$ cat src/rtl/md_pkg.sv
// Shared types for the multiply/divide unit: op encoding, FSM states, default latencies.
// The DIV state only exists when MD_DIV_EN is defined.
package md_pkg;

    typedef enum logic [2:0] {
        OP_MULT  = 3'd0,
        OP_MULTU = 3'd1,
        OP_DIV   = 3'd2,
        OP_DIVU  = 3'd3,
        OP_MTHI  = 3'd4,
        OP_MTLO  = 3'd5
    } md_op_e;

`ifdef MD_DIV_EN
    typedef enum logic [1:0] {
        ST_IDLE = 2'd0,
        ST_MUL  = 2'd1,
        ST_DIV  = 2'd2
    } md_state_e;
`else
    typedef enum logic [1:0] {
        ST_IDLE = 2'd0,
        ST_MUL  = 2'd1
    } md_state_e;
`endif

    localparam int DEF_MULT_LAT = 5;
    localparam int DEF_DIV_LAT  = 10;

endpackage

$ cat src/rtl/md_calc.sv
// Combinational datapath: 64-bit product and, with MD_DIV_EN, truncating quotient/remainder.
// Works purely on the operands latched by mult_div_unit.
module md_calc
    import md_pkg::*;
(
    input  logic        is_signed,
    input  logic [31:0] op_a,
    input  logic [31:0] op_b,
    output logic [63:0] product
`ifdef MD_DIV_EN
    ,
    output logic [31:0] quotient,
    output logic [31:0] remainder,
    output logic        div_by_zero
`endif
);

    logic [63:0] ext_a;
    logic [63:0] ext_b;

    // Sign-extending to 64 bits makes the modulo-2^64 product correct for both signednesses.
    assign ext_a   = {{32{is_signed & op_a[31]}}, op_a};
    assign ext_b   = {{32{is_signed & op_b[31]}}, op_b};
    assign product = ext_a * ext_b;

`ifdef MD_DIV_EN
    logic        neg_a;
    logic        neg_b;
    logic [31:0] mag_a;
    logic [31:0] mag_b;
    logic [31:0] safe_b;
    logic [31:0] q_mag;
    logic [31:0] r_mag;

    assign neg_a       = is_signed & op_a[31];
    assign neg_b       = is_signed & op_b[31];
    assign mag_a       = neg_a ? (32'd0 - op_a) : op_a;
    assign mag_b       = neg_b ? (32'd0 - op_b) : op_b;
    assign div_by_zero = (op_b == 32'd0);
    // Divide by 1 instead of 0 so the datapath never goes X; the result is discarded anyway.
    assign safe_b      = div_by_zero ? 32'd1 : mag_b;
    assign q_mag       = mag_a / safe_b;
    assign r_mag       = mag_a % safe_b;
    assign quotient    = (neg_a ^ neg_b) ? (32'd0 - q_mag) : q_mag;
    assign remainder   = neg_a ? (32'd0 - r_mag) : r_mag;
`endif

endmodule

$ cat src/rtl/mult_div_unit.sv
// Multi-cycle HI/LO multiply/divide unit with busy/stall handshake for the D-stage hazard logic.
// Divide support is compiled in only when MD_DIV_EN is defined.
module mult_div_unit
    import md_pkg::*;
#(
    parameter int MULT_LAT = DEF_MULT_LAT,
    parameter int DIV_LAT  = DEF_DIV_LAT
) (
    input  logic        clk,
    input  logic        reset,
    input  logic        start,
    input  logic [2:0]  op,
    input  logic [31:0] rs_val,
    input  logic [31:0] rt_val,
    output logic        busy,
    output logic        md_stall,
    output logic [31:0] hi,
    output logic [31:0] lo
);

    localparam int MAX_LAT = (MULT_LAT > DIV_LAT) ? MULT_LAT : DIV_LAT;
    localparam int CNT_W   = $clog2(MAX_LAT + 1);

    md_state_e          state_q, state_d;
    logic [CNT_W-1:0]   cnt_q, cnt_d;
    logic               busy_q, busy_d;
    logic [31:0]        hi_q, hi_d;
    logic [31:0]        lo_q, lo_d;
    logic [31:0]        a_q, a_d;
    logic [31:0]        b_q, b_d;
    logic               sgn_q, sgn_d;
    logic               long_op;
    logic [63:0]        product;
    md_op_e             op_e;

    assign op_e = md_op_e'(op);

`ifdef MD_DIV_EN
    logic [31:0] quotient;
    logic [31:0] remainder;
    logic        div_by_zero;

    md_calc u_calc (
        .is_signed  (sgn_q),
        .op_a       (a_q),
        .op_b       (b_q),
        .product    (product),
        .quotient   (quotient),
        .remainder  (remainder),
        .div_by_zero(div_by_zero)
    );
`else
    md_calc u_calc (
        .is_signed(sgn_q),
        .op_a     (a_q),
        .op_b     (b_q),
        .product  (product)
    );
`endif

    always_comb begin
        long_op = 1'b0;
        case (op_e)
            OP_MULT, OP_MULTU: long_op = 1'b1;
`ifdef MD_DIV_EN
            OP_DIV, OP_DIVU:   long_op = 1'b1;
`endif
            default:           long_op = 1'b0;
        endcase
    end

    always_comb begin
        state_d = state_q;
        cnt_d   = cnt_q;
        busy_d  = busy_q;
        hi_d    = hi_q;
        lo_d    = lo_q;
        a_d     = a_q;
        b_d     = b_q;
        sgn_d   = sgn_q;
        case (state_q)
            ST_IDLE: begin
                if (start) begin
                    case (op_e)
                        OP_MULT, OP_MULTU: begin
                            a_d     = rs_val;
                            b_d     = rt_val;
                            sgn_d   = (op_e == OP_MULT);
                            cnt_d   = CNT_W'(MULT_LAT);
                            state_d = ST_MUL;
                            busy_d  = 1'b1;
                        end
`ifdef MD_DIV_EN
                        OP_DIV, OP_DIVU: begin
                            a_d     = rs_val;
                            b_d     = rt_val;
                            sgn_d   = (op_e == OP_DIV);
                            cnt_d   = CNT_W'(DIV_LAT);
                            state_d = ST_DIV;
                            busy_d  = 1'b1;
                        end
`endif
                        OP_MTHI: hi_d = rs_val;
                        OP_MTLO: lo_d = rs_val;
                        default: ;
                    endcase
                end
            end
            ST_MUL: begin
                cnt_d = cnt_q - CNT_W'(1);
                if (cnt_q == CNT_W'(1)) begin
                    hi_d    = product[63:32];
                    lo_d    = product[31:0];
                    state_d = ST_IDLE;
                    busy_d  = 1'b0;
                end
            end
`ifdef MD_DIV_EN
            ST_DIV: begin
                cnt_d = cnt_q - CNT_W'(1);
                if (cnt_q == CNT_W'(1)) begin
                    if (!div_by_zero) begin
                        hi_d = remainder;
                        lo_d = quotient;
                    end
                    state_d = ST_IDLE;
                    busy_d  = 1'b0;
                end
            end
`endif
            default: begin
                state_d = ST_IDLE;
                busy_d  = 1'b0;
            end
        endcase
    end

    always_ff @(posedge clk) begin
        if (reset) begin
            state_q <= ST_IDLE;
            cnt_q   <= '0;
            busy_q  <= 1'b0;
            hi_q    <= '0;
            lo_q    <= '0;
            a_q     <= '0;
            b_q     <= '0;
            sgn_q   <= 1'b0;
        end else begin
            state_q <= state_d;
            cnt_q   <= cnt_d;
            busy_q  <= busy_d;
            hi_q    <= hi_d;
            lo_q    <= lo_d;
            a_q     <= a_d;
            b_q     <= b_d;
            sgn_q   <= sgn_d;
        end
    end

    assign busy     = busy_q;
    assign md_stall = busy_q | (start & long_op);
    assign hi       = hi_q;
    assign lo       = lo_q;

endmodule

$ cat config.mk
export PLATFORM = asap7
export DESIGN_NAME = mult_div_unit
export DESIGN_NICKNAME = d
export VERILOG_FILES = /design/src/rtl/md_pkg.sv /design/src/rtl/md_calc.sv /design/src/rtl/mult_div_unit.sv
export SDC_FILE = /design/constraint.sdc
export NUM_CORES = 2
export LEC_CHECK = 0
export ABC_AREA = 0
export BUFFER_PORTS_ARGS = -buffer_cell BUFx2_ASAP7_75t_R
export CAP_MARGIN = 20
export CELL_PAD_IN_SITES_DETAIL_PLACEMENT = 1
export CELL_PAD_IN_SITES_GLOBAL_PLACEMENT = 1
export CORE_ASPECT_RATIO = 0.75
export CORE_MARGIN = 1.2
export CORE_UTILIZATION = 54
export CORNER = TC
export CTS_BUF_LIST = BUFx4_ASAP7_75t_R
export CTS_CLUSTER_DIAMETER = 5
export DETAILED_ROUTE_END_ITERATION = 10
export PLACE_DENSITY = 0.92
export SETUP_SLACK_MARGIN = 5.0
export SYNTH_ARGS = -nofsm -noshare
export SYNTH_HDL_FRONTEND = slang
export SYNTH_SLANG_ARGS = --single-unit
export TNS_END_PERCENT = 50
$ cat constraint.sdc
# times in ps, capacitances in fF
create_clock -name clk -period 3260 [get_ports clk]
set_clock_uncertainty 5 [all_clocks]
set_input_delay 489 -clock clk [delete_from_list [all_inputs] [get_ports clk]]
set_output_delay 489 -clock clk [all_outputs]
set_load 2 [all_outputs]
==> flow_metrics.tcl <==
set metrics [dict create \
    outcome "finished clean" \
    coreArea_sq_um 1163 \
    complex_gate_fraction_of_the_synthesized_area_pct 7.153 \
    finalSetupViolations 0 \
    synthesis.area_per_instance_sq_um 0.1055 \
    vdd_drop_max_uv 315.3 \
    power.combinational.fraction_pct 58.8 \
    drt_iter0_drc 1112 \
    multi_input_gate_area_sq_um 489.2 \
    worstSkewPairLatency_ps 89 \
    route.final.wire_length_um 20290 \
    total_switching_power_mw 0.1160 \
    cts_setup_buffers 0 \
    cp-end-kind "flop" \
    sequential_cell_area_sq_um 39.96 \
    wl_per_cell_um 3.273 \
    timing.max_slew.rel_slack_pct 12.74 \
    cp.required_ps 3332 \
    drcViolationCount 0 \
    floorplan.initialDensity_pct 54.54 \
    grt_overall_usage_pct 18.17 \
    worst-setup-path-type "flop to flop" \
    post_synth_and_or_nand_nor_area_fraction_pct 23.30 \
    clock-sinks 134 \
    critical_path.max_stage_delay_ps 96 \
    place_hpwl_um 15160 \
    cp_max_fo 41 \
    count_of_input_and_output_buffers 135 \
    place.gp.congestion 0.6274 \
    ioPinCount 136 \
    detail-route-antenna-nets 0 \
    grt_start_max_net_pins 100 \
    power.sequential.fraction_pct 24.6 \
    critPathMostFrequentCell "FAx1_ASAP7_75t_R" \
    slew_of_the_pin_with_the_lowest_slew_margin_ps 279.2 \
    cp_slowest_cell "FAx1_ASAP7_75t_R" \
    area_added_between_synthesis_and_finish_pct 1.002 \
    netSwitchingFraction_pct 50.80 \
    final_common_cell "INVx1_ASAP7_75t_R" \
    layout.cells.most_common_list "INVx1_ASAP7_75t_R (1866), FAx1_ASAP7_75t_R (1017), NOR2x1_ASAP7_75t_R (1014)" \
    cts_tree "built" \
    synthCells 6017 \
    timing.max_cap.violations 0 \
    finalHoldWorstSlack_ps 48.88 \
    mappedNetlistArea_sq_um 634.5 \
    cts.root.buffer_cell "BUFx4_ASAP7_75t_R" \
    synth_nets 7104 \
    post_synth_num_cell_types 43 \
    total_cts_buffers 17 \
    die_y_um 32.09 \
    first_pass_iters 7 \
    worst_hold_path_type "flop to flop" \
    setup_total_negative_slack_ps 0 \
    nets 7002 \
    grt_pass1_wl_um 30140 \
    synth_sequential_area_ratio_pct 6.158 \
    period_share_pct 40.44 \
    n_fill_cell 8774 \
    max-clock-path-buffers 2 \
    timing_hold_violations_final 0 \
    route.layer.m2.wl_um 5338 \
    number_of_synthesis_warnings 1 \
    start_kind "flop" \
    chipWidth_um 41.98 \
    max_freq_mhz 758.4 \
    vias 49040 \
    rsz0062_at_grt "false" \
    synth-adder-area-share_pct 35.57 \
    grt_pass1_vias 48960 \
    overflow 0 \
    p_int_mw 0.1118 \
    ctsHoldBuffers 0 \
    dr_wl_m3_um 10400 \
    final_util_pct 55.09 \
    post_drt_via_cell_ratio 7.908 \
    die_area_sq_um 1347 \
    row_count 109 \
    clkTransAtPathRegs_ps 29 \
    ctsHtreeMaxLevel 4 \
    antennaDiodeCount 0 \
    cts-resized-gates 0 \
    ys_ff_latch 134 \
    final-max-slew-violation-count 0 \
    share_clk_of_total_power_pct 16.6 \
    leakage_nw 634.4 \
    cp.arrival_ps 1391 \
    final_layout_size_suffix_gt1_share_pct 25.25 \
    synth_comb_area_leader "adder cells" \
    p_per_area_nw_per_um2 356.4 \
    finalCriticalPeriod_ps 1318 \
    yosys.area_share.xor_xnor_pct 11.07 \
    wl_m4_um 3721 \
]
routing by layer:
layer  vias up  track usage, %  part of all wire, %
M2       28360           38.16                   26
M4         684           7.152                   18
M7           -         0.02463                0.015
M3        5469           38.91                   51
M5          28           4.214                  3.9
M1       14500               -                    -
M6           2         0.08237                 0.16
power by group through the flow:
| stage | Clock (mW) | Combinational (mW) | Sequential [mW] |
|---|---|---|---|
| after global placement | 0 | 0.126 | 0.0582 |
| final | 0.0378 | 0.134 | 0.0563 |
| after global routing | 0.0388 | 0.138 | 0.0564 |
| after CTS | 0.0371 | 0.132 | 0.0562 |
| after floorplan | 0 | 0.112 | 0.0554 |
| after detailed placement | 0 | 0.130 | 0.0583 |
sequential cells by signal (all words and copies together) (netlist names):
name and count:
a_q 32, b_q 32, hi 32, lo 32, cnt_q 4, busy 1, sgn_q 1
metrics by stage:
step	std cells	setup WS [ps]	power (mW)	area [sq um]
5_1_grt	6201	1920	0.2329	640.9
4_1_cts	6201	1984	0.2254	640.9
3_3_place_gp	6168	2032	0.1840	635.6
6_report	6201	1942	0.2284	640.9
3_5_place_dp	6169	2010	0.1880	635.8
2_1_floorplan	6017	2103	0.1673	634.5
synth_stat cells:
library cell,n,area (sq um)
OAI21x1_ASAP7_75t_R,31,3.616
BUFx3_ASAP7_75t_R,4,0.3499
AO32x1_ASAP7_75t_R,1,0.1166
BUFx6f_ASAP7_75t_R,1,0.1458
OR3x2_ASAP7_75t_R,1,0.1021
BUFx4f_ASAP7_75t_R,1,0.1166
XNOR2x1_ASAP7_75t_R,9,1.575
OR5x1_ASAP7_75t_R,3,0.3499
NOR2x1_ASAP7_75t_R,1014,88.70
AOI22x1_ASAP7_75t_R,3,0.4374
INVx2_ASAP7_75t_R,1,0.05832
XOR2x1_ASAP7_75t_R,3,0.5249
XNOR2x2_ASAP7_75t_R,249,39.93
NAND3x1_ASAP7_75t_R,2,0.3208
OA31x2_ASAP7_75t_R,3,0.6561
AO21x1_ASAP7_75t_R,70,6.124
MAJx2_ASAP7_75t_R,138,18.11
AOI21x1_ASAP7_75t_R,24,2.799
AO21x2_ASAP7_75t_R,2,0.2041
AO22x1_ASAP7_75t_R,3,0.3937
OA21x2_ASAP7_75t_R,131,13.37
AOI211x1_ASAP7_75t_R,13,2.274
AND4x1_ASAP7_75t_R,4,0.4082
OR4x2_ASAP7_75t_R,1,0.1166
AND2x2_ASAP7_75t_R,121,10.59
INVx1_ASAP7_75t_R,1869,81.75
NOR3x1_ASAP7_75t_R,3,0.4811
XOR2x2_ASAP7_75t_R,176,28.23
OAI22x1_ASAP7_75t_R,5,0.7290
AO221x1_ASAP7_75t_R,5,0.7290
FAx1_ASAP7_75t_R,1017,207.6
NAND2x1_ASAP7_75t_R,150,13.12
OA22x2_ASAP7_75t_R,2,0.2916
BUFx2_ASAP7_75t_R,327,23.84
OR3x1_ASAP7_75t_R,68,5.949
AND3x2_ASAP7_75t_R,1,0.1021
AND3x1_ASAP7_75t_R,44,3.849
OR2x2_ASAP7_75t_R,248,21.70
OR4x1_ASAP7_75t_R,20,2.041
DFFHQNx1_ASAP7_75t_R,134,39.07
AO211x2_ASAP7_75t_R,1,0.2333
AO31x2_ASAP7_75t_R,1,0.2333
OA211x2_ASAP7_75t_R,113,13.18
path summary, 6_finish.rpt:
| check | from | to | slack, ps | cells past startpoint |
|---|---|---|---|---|
| hold reg to reg | hi[12] | hi[12] | 49 | 1 |
| hold / removal | hi[12] | hi[12] | 49 | 1 |
| setup reg to reg | a_q[31] | hi[31] | 1942 | 28 |
| setup / recovery | a_q[31] | hi[31] | 1942 | 28 |
area by class of cell:
cell class	instances	area share, %
multi-input combinational	3680	76.33
inverter	1870	12.77
sequential	134	6.236
timing repair buffer	212	2.632
tap	273	1.242
clock inverter	15	0.5164
clock buffer	17	0.2707
cells by family (layout without fill, tap and decap cells):
group / count (synthesis) / count (layout)
flip-flops: 134 / 134
AND/OR/NAND/NOR: 1680 / 1680
adder cells (fa/ha/maj): 1155 / 1155
buffers and inverters: 2203 / 2114
XOR/XNOR: 437 / 437
AO/OA/AOI/OAI: 408 / 408
critical path: cells and delay by family (launching register included):
kind / cells / cell delay, ps
adder cells (fa/ha/maj): 6 / 426
XOR/XNOR: 6 / 258
AND/OR/NAND/NOR: 4 / 190
buffers and inverters: 6 / 183
AO/OA/AOI/OAI: 6 / 153
flip-flops: 1 / 55
Power figures use the tool's default switching activity.
